===== config.mk =====
export PLATFORM = asap7
export DESIGN_NAME = updown_sweep_ctrl
export DESIGN_NICKNAME = d
export VERILOG_FILES = /design/src/rtl/updown_pkg.sv /design/src/rtl/step_prescaler.sv /design/src/rtl/updown_sweep_ctrl.sv
export SDC_FILE = /design/constraint.sdc
export NUM_CORES = 1
export LEC_CHECK = 0
export ABC_AREA = 1
export BUFFER_PORTS_ARGS = -buffer_cell BUFx2_ASAP7_75t_R
export CAP_MARGIN = 20
export CORE_ASPECT_RATIO = 0.7
export CORE_MARGIN = 1.2
export CORE_UTILIZATION = 35
export CORNER = BC
export CTS_CLUSTER_SIZE = 20
export DETAILED_ROUTE_END_ITERATION = 8
export PLACE_DENSITY = 0.65
export SETUP_SLACK_MARGIN = 50.0
export SLEW_MARGIN = 20
export SYNTH_ARGS = -nofsm -noshare
export SYNTH_HDL_FRONTEND = slang
export SYNTH_SLANG_ARGS = --single-unit

===== constraint.sdc =====
# times in ps, capacitances in fF
create_clock -name clk -period 241 [get_ports clk]
set_input_delay 48.2 -clock clk [delete_from_list [all_inputs] [get_ports clk]]
set_output_delay 48.2 -clock clk [all_outputs]
set_load 5 [all_outputs]

===== src/rtl/updown_pkg.sv =====
// Shared definitions for the up/down sweep sequencer.
//   state_t          : sequencer states
//   DIR_UP/DIR_DOWN  : encoding of the up_down direction line
//   WIDTH_DEF        : default position/bound width
//   PRESC_W_DEF      : default step-rate prescaler width
package updown_pkg;

    typedef enum logic [1:0] {
        IDLE = 2'd0,
        UP   = 2'd1,
        DOWN = 2'd2,
        DONE = 2'd3
    } state_t;

    localparam logic DIR_UP   = 1'b1;
    localparam logic DIR_DOWN = 1'b0;

    localparam int WIDTH_DEF   = 4;
    localparam int PRESC_W_DEF = 8;

endpackage


===== src/rtl/step_prescaler.sv =====
// Step-rate prescaler: free-running tick counter that wraps at a latched
// terminal value and flags the terminal cycle.
//   clk, rst  : clock, synchronous active-high reset
//   load      : latch presc_in as the terminal value and zero the counter
//   clear     : zero the counter (terminal value kept)
//   en        : count this cycle
//   presc_in  : terminal value to latch on load
//   tc        : high in an enabled cycle whose count equals the terminal value
module step_prescaler
    import updown_pkg::*;
#(
    parameter int PRESC_W = PRESC_W_DEF
) (
    input  logic               clk,
    input  logic               rst,
    input  logic               load,
    input  logic               clear,
    input  logic               en,
    input  logic [PRESC_W-1:0] presc_in,
    output logic               tc
);

    logic [PRESC_W-1:0] tick;
    logic [PRESC_W-1:0] presc_q;

    // Combinational so the sequencer can register the step in the same edge
    // that the counter wraps.
    assign tc = en && (tick == presc_q);

    always_ff @(posedge clk) begin
        if (rst) begin
            tick    <= '0;
            presc_q <= '0;
        end else if (load) begin
            tick    <= '0;
            presc_q <= presc_in;
        end else if (clear) begin
            tick <= '0;
        end else if (en) begin
            tick <= tc ? '0 : tick + PRESC_W'(1);
        end
    end

endmodule


===== src/rtl/updown_sweep_ctrl.sv =====
// Triangle-sweep sequencer for a 4-bit up/down counter datapath.
// Drives direction and a rate-limited step strobe so the count runs
// lo -> hi -> lo, once (mode 0) or repeatedly (mode 1), and mirrors the
// counter value in pos.
//   clk, rst  : clock, synchronous active-high reset
//   start     : begin a sweep (IDLE only); rejected with cfg_err if lo >= hi
//   stop      : abort a running sweep, position held
//   mode      : 0 single sweep, 1 continuous (latched at start)
//   lo, hi    : sweep bounds (latched at start)
//   presc     : one step every presc+1 cycles (latched at start)
//   up_down   : direction to the counter, 1 = up
//   step      : one-cycle advance strobe, coincident with the new pos
//   pos       : position after the latest step
//   busy      : sweep in progress
//   done      : one-cycle pulse after a single sweep completes
//   cfg_err   : one-cycle pulse when start is rejected
module updown_sweep_ctrl
    import updown_pkg::*;
#(
    parameter int WIDTH   = WIDTH_DEF,
    parameter int PRESC_W = PRESC_W_DEF
) (
    input  logic               clk,
    input  logic               rst,
    input  logic               start,
    input  logic               stop,
    input  logic               mode,
    input  logic [WIDTH-1:0]   lo,
    input  logic [WIDTH-1:0]   hi,
    input  logic [PRESC_W-1:0] presc,
    output logic               up_down,
    output logic               step,
    output logic [WIDTH-1:0]   pos,
    output logic               busy,
    output logic               done,
    output logic               cfg_err
);

    state_t           state;
    logic [WIDTH-1:0] lo_q;
    logic [WIDTH-1:0] hi_q;
    logic             mode_q;

    logic             accept;
    logic             tc;
    logic [WIDTH-1:0] pos_inc;
    logic [WIDTH-1:0] pos_dec;

    assign accept  = (state == IDLE) && start && (lo < hi);
    assign pos_inc = pos + WIDTH'(1);
    assign pos_dec = pos - WIDTH'(1);

    // stop gates the prescaler so an abort never coincides with a step.
    step_prescaler #(.PRESC_W(PRESC_W)) u_presc (
        .clk      (clk),
        .rst      (rst),
        .load     (accept),
        .clear    (stop),
        .en       (busy && !stop),
        .presc_in (presc),
        .tc       (tc)
    );

    always_ff @(posedge clk) begin
        if (rst) begin
            state   <= IDLE;
            pos     <= '0;
            up_down <= DIR_UP;
            step    <= 1'b0;
            busy    <= 1'b0;
            done    <= 1'b0;
            cfg_err <= 1'b0;
            lo_q    <= '0;
            hi_q    <= '0;
            mode_q  <= 1'b0;
        end else begin
            step    <= 1'b0;
            done    <= 1'b0;
            cfg_err <= 1'b0;
            case (state)
                IDLE: begin
                    if (accept) begin
                        lo_q    <= lo;
                        hi_q    <= hi;
                        mode_q  <= mode;
                        pos     <= lo;
                        up_down <= DIR_UP;
                        busy    <= 1'b1;
                        state   <= UP;
                    end else if (start) begin
                        cfg_err <= 1'b1;
                    end
                end
                UP: begin
                    if (stop) begin
                        busy  <= 1'b0;
                        state <= IDLE;
                    end else if (tc) begin
                        step <= 1'b1;
                        pos  <= pos_inc;
                        if (pos_inc == hi_q) begin
                            up_down <= DIR_DOWN;
                            state   <= DOWN;
                        end
                    end
                end
                DOWN: begin
                    if (stop) begin
                        busy  <= 1'b0;
                        state <= IDLE;
                    end else if (tc) begin
                        step <= 1'b1;
                        pos  <= pos_dec;
                        if (pos_dec == lo_q) begin
                            if (mode_q) begin
                                up_down <= DIR_UP;
                                state   <= UP;
                            end else begin
                                busy  <= 1'b0;
                                state <= DONE;
                            end
                        end
                    end
                end
                DONE: begin
                    // done lands the cycle after the final step.
                    done  <= 1'b1;
                    state <= IDLE;
                end
                default: state <= IDLE;
            endcase
        end
    end

endmodule


==> results of run 1 <==
[per-stage QoR]
| step | setup WS, ps | hold slack [ps] |
|---|---|---|
| floorplan | 50.6 | 47.0 |
| detailed placement | 18.1 | 41.9 |
| global placement | 20.0 | 41.7 |
| finish | 43.0 | 20.4 |
| CTS | 43.2 | 20.2 |
| global route | 35.7 | 19.9 |
[worst register-to-register path, stage delays in order (launching register included)]
cell and delay, ps:
DFFHQNx2 60, NAND2x2 23, NOR2x1 14, OAI21x1 11, NAND2x1 10, NAND2x2 14
NOR2x2 10, NAND2x2 13, NAND2x2 9, INVx2 7, OAI21x1 8, AOI21x1 9
[report_power, final]
| group | internal [mW] | total (mW) | switching [mW] |
|---|---|---|---|
| logic | 0.111 | 0.242 | 0.132 |
| registers | 0.253 | 0.271 | 0.0171 |
| clock network | 0.0718 | 0.151 | 0.0790 |
[layer usage]
metal	track usage (%)	vias up
M6	0	0
M3	7.78	103
M2	13.9	1170
M5	1.51	0
M4	2.34	21
M7	0	-
M1	-	924
[worst paths after layout]
kind / from / end / slack [ps] / cells after the start
max reg2reg: pos[1] / busy / 43 / 11
min reg2reg: up_down / up_down / 42 / 3
min: lo[0] / lo_q[0] / 20 / 3
max: pos[1] / busy / 43 / 11
[cells in the final DEF, fill, tap and decap left out, types with 2 or more instances in the layout]
cell type	count
INVx2	7
AND2x2	7
NAND3x1	2
XNOR2x2	2
BUFx4f	2
DFFHQNx1	31
AND2x4	3
AOI21x1	14
OA21x2	16
NAND2x1	25
OR2x2	2
MAJx2	2
NAND2x2	8
BUFx2	28
NOR3x1	3
BUFx3	15
NOR2x2	3
XOR2x1	2
NOR2x1	23
DFFHQNx2	5
AO221x1	2
BUFx4	5
AND4x1	5
XOR2x2	13
OA211x2	10
AO21x1	9
AND3x1	8
INVx1	27
OAI21x1	11
[sequential cells by signal, indices dropped and copies added, names as in the netlist]
name             count
busy                 1
cfg_err              1
done                 1
hi_q                 4
lo_q                 4
mode_q               1
pos                  4
state                2
step                 1
u_presc.presc_q      8
u_presc.tick         8
up_down              1
[cells by family after synthesis]
| kind of cell | share of synthesized area, % |
|---|---|
| compound gates | 21.9 |
| xor+xnor | 8.28 |
| fa+ha+maj | 0.788 |
| buf+inv | 8.23 |
| flops | 31.5 |
| simple gates | 29.2 |
[area by class of cell]
type,count,area share [%]
clock inverters,1,0.190
multi-input cells,178,52.5
inverters,35,4.36
repair buffers,44,9.10
well taps,58,4.40
clock buffers,7,1.93
flip-flops and latches,36,27.5
[what timing repair did]
item	4_1_cts	5_1_grt
setup buffers	3	3
pin swaps	13	1
resized for setup	12	2
setup endpoints to repair	13	28
==> out/metrics.cfg, run 1 <==
[outcome]
run_status = complete, no violations

[synthesis]
synth_common_cells = 36 x DFFHQNx1, 30 x INVx1, 27 x NAND2x1
yosysMostFrequentCell = DFFHQNx1
ys_top_cells_by_area = DFFHQNx1 32%, NAND2x1 7.1%, XOR2x2 6.3%
synth_top_area_share_pct = 31.5
synth_area_um2 = 33.3
syn_avg_cell_area_um2 = 0.129
synth_largest_area_cell = DFFHQNx1
async_flop_share_pct = 0
synth_seq_area_share_pct = 31.5
synth.distinct_cells = 36
synth_seq_cells = 36
ys_warn_count = 1
synth_cells = 259
syn_nets = 280
synth_ff_type = DFFHQNx1

[route]
top_layer = M5
drt-initial-drc-count = 35
dr_total_vias = 2218
wl_m2_um = 285
wl_m4_um = 63
antenna_left = 0
drc_errors = 0
firstDrtPassIters = 2
wirelength_um = 588
route.detailed.wl_per_inst_um = 1.64
wl_m3_um = 221
viasPerCell = 6.18

[clock_tree]
htreeDepth = 2
cts_root_buf = BUFx4
clkTransAtPathRegs_ps = 17
tritoncts = built
cts_num_sinks = 36
clockBufferDepth = 2
cts_buffers = 5
insertion_delay_ps = 42
cts_hold_buffers = 0

[sta]
relSlewSlack_pct = 82.5
slew_viol_final = 0
setup_tns_ps = 0
rsz0062_at_grt = true
worst_pin_slew_ps = 56.0
layout_min_cycle_time_ps = 198
final_hold_viol_count = 0
fin_crit_sh_pct = 82.1
finalSetupViolations = 0
skew_ps = 2.29
fmax_ghz = 5.05

[final_layout]
fin_cells = 359
fillers = 468
nets = 321
multi_input_area_um2 = 20.2
seqCellArea_um2 = 10.6
antenna_cells_inserted = 0
final_cell_area_um2 = 38.4
syn_to_final_growth_pct = 15.5
final_util_pct = 42.3
drive_above_1_share_pct = 44.5

[global_route]
grt_pass1_wl_um = 974
grt.total_usage_pct = 5.17
grt_max_degree = 14
grt_pass1_vias = 2059
overflow = 0

[run]
maxCapViolations = 0

[critical_path]
critPathArrivalTime_ps = 230
slowest_stage = DFFHQNx2
critPathKind = reg2reg
cp_max_fo = 7
cp-end-kind = register
critical_path_buf_inv_count = 1
cpMostUsedCell = NAND2x2
slowest_delay_ps = 60
cp.required_ps = 273
cp_top_family = simple AND/OR/NAND/NOR gates
path_cells = NAND2x2 > NOR2x1 > OAI21x1 > NAND2x1 > NAND2x2 > NOR2x2 > NAND2x2 > NAND2x2 > INVx2 > OAI21x1 > AOI21x1
setup.worst_path.start_class = register

[pwr]
p_leak_nw = 24.8
total_power_mw = 0.663
peakVddDrop_mv = 3.06
powerDensity_mw_per_mm2 = 17300

[placement]
hpwl_um = 476
place.gp.congestion = 0.534
dpl-instance-area_um2 = 36.8
port-buffer-count = 29
place_inst = 345

[floorplan]
initial_core_util_pct = 36.6
ioPinCount = 30
die-area_um2 = 148
die_x_um = 14.1
num_rows = 29
core_area_um2 = 90.9
fp.dieH_um = 10.6

[worst_hold_path]
hold_path.class = in2reg

Note: power is estimated with default switching activity, not from simulation.
==> run 2, diff against run 1 <==
Settings changed: ABC_AREA 1 to 0, PLACE_DENSITY 0.65 to 0.68.
Clock period 241 ps to 180 ps, I/O delays scaled along.
==> run 2 against run 1 <==
Net effect:
- the flow now finishes with violations (setup timing)
- combinational power increased by 100%
- via count grew 11%
- non-clock buffer count up 71
- count of clock-buffer cells in the layout up 1
- global-route usage is 1.1 points higher
- die area down 7.5%
- routed wire length grew 15%
- sequential power increased by 37%
- sequential cell count unchanged
- synthesized cell count down 9.7%
- setup slack worse by 73 ps
- critical path type unchanged
- critical endpoint is now state[1]
- largest cell class unchanged
- highest routed layer unchanged
==> out/metrics.cfg, run 2 <==
[outcome]
run_status = finished with violations
violations = setup timing

[critical_path]
path_cells = BUFx6f > INVx4 > OR4x1 > OA211x2 > OR3x1 > OA21x2 > OR3x1 > AO21x2
cp_max_fo = 5
slowest_stage = DFFHQNx2
cpMostUsedCell = OR3x1
rr_worst_depth = 8
cp_top_family = simple AND/OR/NAND/NOR gates
r2r-start = pos[1]
critPathKind = reg2reg
cp.required_ps = 220
rrSetupSlack_ps = -30
critPathArrivalTime_ps = 250
reg2reg_to = state[1]
slowest_delay_ps = 51
crit_start = pos[1]
setup.worst_path.start_class = register
cp.depth = 8
cp-endpoint = state[1]
critical_path_buf_inv_count = 2
cp-end-kind = register

[sta]
fin_crit_sh_pct = 117
relSlewSlack_pct = 81.8
skew_ps = 2.46
layout_min_cycle_time_ps = 210
finalSetupViolations = 12
rsz0062_at_grt = true
worst_pin_slew_ps = 58.2
final_hold_viol_count = 0
layout_setup_ws_ps = -29.7
hold_ws_ps = 7.79
slew_viol_final = 0
fmax_ghz = 4.77

[synthesis]
synth_common_cells = 36 x DFFHQNx1, 29 x NAND2x1, 24 x INVx1
synth_cells = 234
synth_top_area_share_pct = 34.8
syn_nets = 255
ys_warn_count = 1
ys_top_cells_by_area = DFFHQNx1 35%, NAND2x1 8.4%, OA211x2 7.0%
async_flop_share_pct = 0
synth_largest_area_cell = DFFHQNx1
yosysMostFrequentCell = DFFHQNx1
synth.distinct_cells = 36
syn_avg_cell_area_um2 = 0.129
synth_area_um2 = 30.2
synth_seq_area_share_pct = 34.8
synth_ff_type = DFFHQNx1
synth_seq_cells = 36

[pwr]
p_int_mw = 0.781
p_leak_nw = 35.7
p_clk_share_pct = 23.5
netSwitchingPower_mw = 0.336
netSwitchingFraction_pct = 30.1
total_power_mw = 1.12
power_frac_seq_pct = 33.2
combPwrFrac_pct = 43.3
powerDensity_mw_per_mm2 = 25100
peakVddDrop_mv = 13.3

[final_layout]
final_cell_area_um2 = 44.6
drive_above_1_share_pct = 60.1
syn_to_final_growth_pct = 47.9
mostFrequentLayoutCells = 69 x BUFx3, 35 x DFFHQNx1, 22 x BUFx6f
reg_top3 = u_presc.presc_q: 8 flops, u_presc.tick: 8 flops
antenna_cells_inserted = 0
nets = 366
fillers = 405
final_common_cell = BUFx3

[route]
drc_errors = 0
viasPerCell = 6.11
wirelength_um = 674
route.detailed.wl_per_inst_um = 1.68
drt-initial-drc-count = 56
antenna_left = 0
firstDrtPassIters = 2
dr_total_vias = 2456

[floorplan]
die-area_um2 = 137
ioPinCount = 30
initial_core_util_pct = 36.2
core_area_um2 = 83.3
die_x_um = 13.5
fp.dieH_um = 10.2
num_rows = 28

[global_route]
grt_pass1_wl_um = 1080
grt_max_degree = 13
overflow = 0
grt.total_usage_pct = 6.23
grt_pass1_vias = 2270

[clock_tree]
cts_num_sinks = 36
cts_buffers = 5
clkTransAtPathRegs_ps = 17
cts_hold_buffers = 0
htreeDepth = 2
insertion_delay_ps = 42
cts_root_buf = BUFx4
clockBufferDepth = 2
tritoncts = built

[placement]
place.gp.congestion = 0.539
hpwl_um = 476
dpl-instance-area_um2 = 39.4
port-buffer-count = 29

[worst_hold_path]
min_from = start
hold_path.class = in2reg

[run]
maxCapViolations = 0

[run 2: cell count changes after synthesis, sizes merged, moves of 4 or more]
cell,delta
AND3,+6
AOI21,-10
INV,-9
NAND2,-4
NOR2,-17
NOR3,-4
OA21,-14
OA211,+8
OAI21,-9
OR3,+16
XNOR2,+4
[run 2: worst min path at each step]
stage               slack, ps  endpoint  cells after the start
floorplan                  37   cfg_err                      1
global placement           47   up_down                      2
detailed placement         48   up_down                      2
CTS                         7   cfg_err                      2
global route                7   cfg_err                      2
finish                      8   cfg_err                      2
[run 2: power by group through the flow]
stage	clock (mW)	sequential, mW	combinational [mW]
6_report	0.263	0.371	0.484
5_1_grt	0.274	0.373	0.502
4_1_cts	0.265	0.371	0.466
3_5_place_dp	0	0.381	0.405
3_3_place_gp	0	0.382	0.402
2_1_floorplan	0	0.382	0.298
[run 2: repair_timing]
item,4_1_cts,5_1_grt
endpoints found under the setup margin,44,44
setup buffers,15,5
gates resized for setup,47,4
gates cloned,5,0
pin swaps,17,15
[run 2: kinds of logic (layout without fill, tap and decap cells)]
logic type | after synthesis | count (layout) | share of synthesized area (%)
AND/OR/NAND/NOR | 92 | 92 | 27.5
AO/OA/AOI/OAI | 48 | 49 | 19.2
buffers and inverters | 38 | 149 | 7.88
flip-flops | 36 | 36 | 34.8
XOR/XNOR | 18 | 18 | 9.81
adder cells (fa/ha/maj) | 2 | 2 | 0.870
[run 2: layer usage]
metal	wire length, um	global-route usage [%]	vias to the layer above
M7	0	0	-
M6	0	0	0
M5	22	1.86	0
M4	62	1.92	17
M3	282	10.7	113
M2	306	15.9	1312
M1	-	-	1014
[run 2: metrics by stage]
| stage | worst slack, ps | util (%) | instances | TNS (ps) |
|---|---|---|---|---|
| finish | -29.7 | 53.6 | 402 | -216 |
| global route | -32.6 | 53.6 | 402 | -295 |
| CTS | -27.3 | 52.7 | 397 | -192 |
| detailed placement | -37.5 | 47.3 | 369 | -743 |
| global placement | -35.6 | 47.3 | 369 | -733 |
| floorplan | -33.2 | - | 234 | -212 |
[run 2: cell type report]
type                    instances  area [um2]  area share [%]
repair buffers                115        11.4            25.6
multi-input cells             161        18.6            41.8
flip-flops and latches         36        10.5            23.6
clock buffers                   8        1.09            2.45
well taps                      56        1.63            3.66
inverters                      26        1.31            2.94
==> run 3, diff against run 2 <==
Settings changed: CORE_UTILIZATION 35 to 45, PLACE_DENSITY 0.68 to 0.8.
==> run 3 against run 2 <==
Net effect:
- the flow still finishes with violations (setup timing)
- fmax up 0.60%
- setup slack improved by 1.3 ps
- routed wire length is 4.0% higher
- sequential cell count did not move
- total power down 0.73%
- final area up 0.42%
- critical path depth did not move
- sequential power about the same
- combinational power up 4.5%
- critical path type unchanged
- critical endpoint unchanged
- highest routed layer unchanged
==> out/metrics.cfg, run 3 (synthesized netlist as in run 2, its figures left out) <==
[route]
drc_errors = 0
dr_total_vias = 2525
wirelength_um = 701
route.detailed.wl_per_inst_um = 1.79
firstDrtPassIters = 4
viasPerCell = 6.44
drt-initial-drc-count = 57
antenna_left = 0

[sta]
fin_crit_sh_pct = 116
worst_pin_slew_ps = 42.2
relSlewSlack_pct = 86.8
final_hold_viol_count = 0
finalSetupViolations = 17
fmax_ghz = 4.80
layout_setup_ws_ps = -28.5
hold_ws_ps = 10.9
layout_min_cycle_time_ps = 208
rsz0062_at_grt = true
slew_viol_final = 0
skew_ps = 3.11

[final_layout]
final_common_cell = BUFx3
final_util_pct = 71.1
fin_cells = 392
antenna_cells_inserted = 0
nets = 364
syn_to_final_growth_pct = 48.5
fillers = 302
drive_above_1_share_pct = 59.9
reg_top3 = u_presc.presc_q: 8 flops, u_presc.tick: 8 flops
multi_input_area_um2 = 18.4
seqCellArea_um2 = 10.5
mostFrequentLayoutCells = 68 x BUFx3, 35 x DFFHQNx1, 25 x BUFx2

[worst_hold_path]
hold_path.class = in2reg

[critical_path]
cpMostUsedCell = OR3x1
critPathArrivalTime_ps = 248
cp.required_ps = 220
setup.worst_path.start_class = register
slowest_delay_ps = 53
cp-end-kind = register
path_cells = BUFx6f > INVx4 > OR4x1 > OA211x2 > OR3x1 > OA21x2 > OR3x1 > AO21x2
cp_max_fo = 5
critPathKind = reg2reg
slowest_stage = DFFHQNx2

[clock_tree]
cts_buffers = 5
tritoncts = built
cts_num_sinks = 36
clkTransAtPathRegs_ps = 26
clockBufferDepth = 2
htreeDepth = 2
insertion_delay_ps = 39
cts_hold_buffers = 0
cts_root_buf = BUFx2

[pwr]
combPwrFrac_pct = 45.6
p_leak_nw = 37.2
netSwitchingFraction_pct = 30.5
power_frac_seq_pct = 33.4
netSwitchingPower_mw = 0.339
p_clk_share_pct = 21.0
powerDensity_mw_per_mm2 = 24800
p_int_mw = 0.771
peakVddDrop_mv = 9.34

[floorplan]
die_x_um = 12.2
initial_core_util_pct = 47.9
die-area_um2 = 113
num_rows = 24
fp.dieH_um = 9.25
core_area_um2 = 63.0
ioPinCount = 30

[global_route]
grt_pass1_vias = 2386
grt_pass1_wl_um = 1130
grt_max_degree = 22
grt.total_usage_pct = 7.84
overflow = 0

[placement]
port-buffer-count = 29
hpwl_um = 463
place_inst = 359
place.gp.congestion = 0.562

[outcome]
violations = setup timing
run_status = finished with violations

[run]
maxCapViolations = 0

## run 3: worst max-delay path: cells and delay by family, from the launching register on
family,cells,cell delay [ps]
DFF,1,53
buffers and inverters,2,23
and+or+nand+nor,3,68
AOI/OAI and AO/OA,3,63
## run 3: final timing paths
check                           cells past startpoint  endpoint  slack (ps)    start
worst max-delay path                                8  state[1]         -28   pos[1]
worst max register to register                      8  state[1]         -28   pos[1]
worst min-delay path                                2   cfg_err          11    start
worst min register to register                      2   hi_q[3]          53  hi_q[3]
## run 3: power groups by stage
stage	clock (mW)	combinational, mW	sequential, mW
after floorplan	0	0.298	0.382
after global placement	0	0.407	0.382
after detailed placement	0	0.411	0.382
after CTS	0.231	0.495	0.370
after global routing	0.242	0.525	0.373
final	0.233	0.506	0.371
## run 3: metrics by stage
stage                     power, mW  instance area (um2)  setup TNS, ps  setup slack (ps)
after floorplan               0.680                 31.5           -212             -33.2
after global placement        0.789                 39.2           -734             -32.2
after detailed placement      0.792                 39.2           -762             -33.3
after CTS                      1.10                 44.3           -229             -26.8
after global routing           1.14                 44.8           -360             -32.8
final                          1.11                 44.8           -252             -28.5
## run 3: cell type report
class | instances | share of cell area (%)
clock buffers | 8 | 2.12
multi-input cells | 160 | 41.1
flip-flops and latches | 36 | 23.5
inverters | 26 | 2.99
repair buffers | 114 | 27.2
well taps | 48 | 3.12
## run 3: routing by layer
metal,wire (um),GRT usage [%]
M7,0,0
M5,21,2.04
M3,309,14.1
M4,84,2.31
M2,285,19.7
M6,0,0
## run 3: repair_timing
action / 4_1_cts / 5_1_grt
gates cloned: 4 / 0
gates resized for setup: 45 / 3
setup endpoints to repair: 44 / 44
setup buffers: 17 / 4
pin swaps: 24 / 14
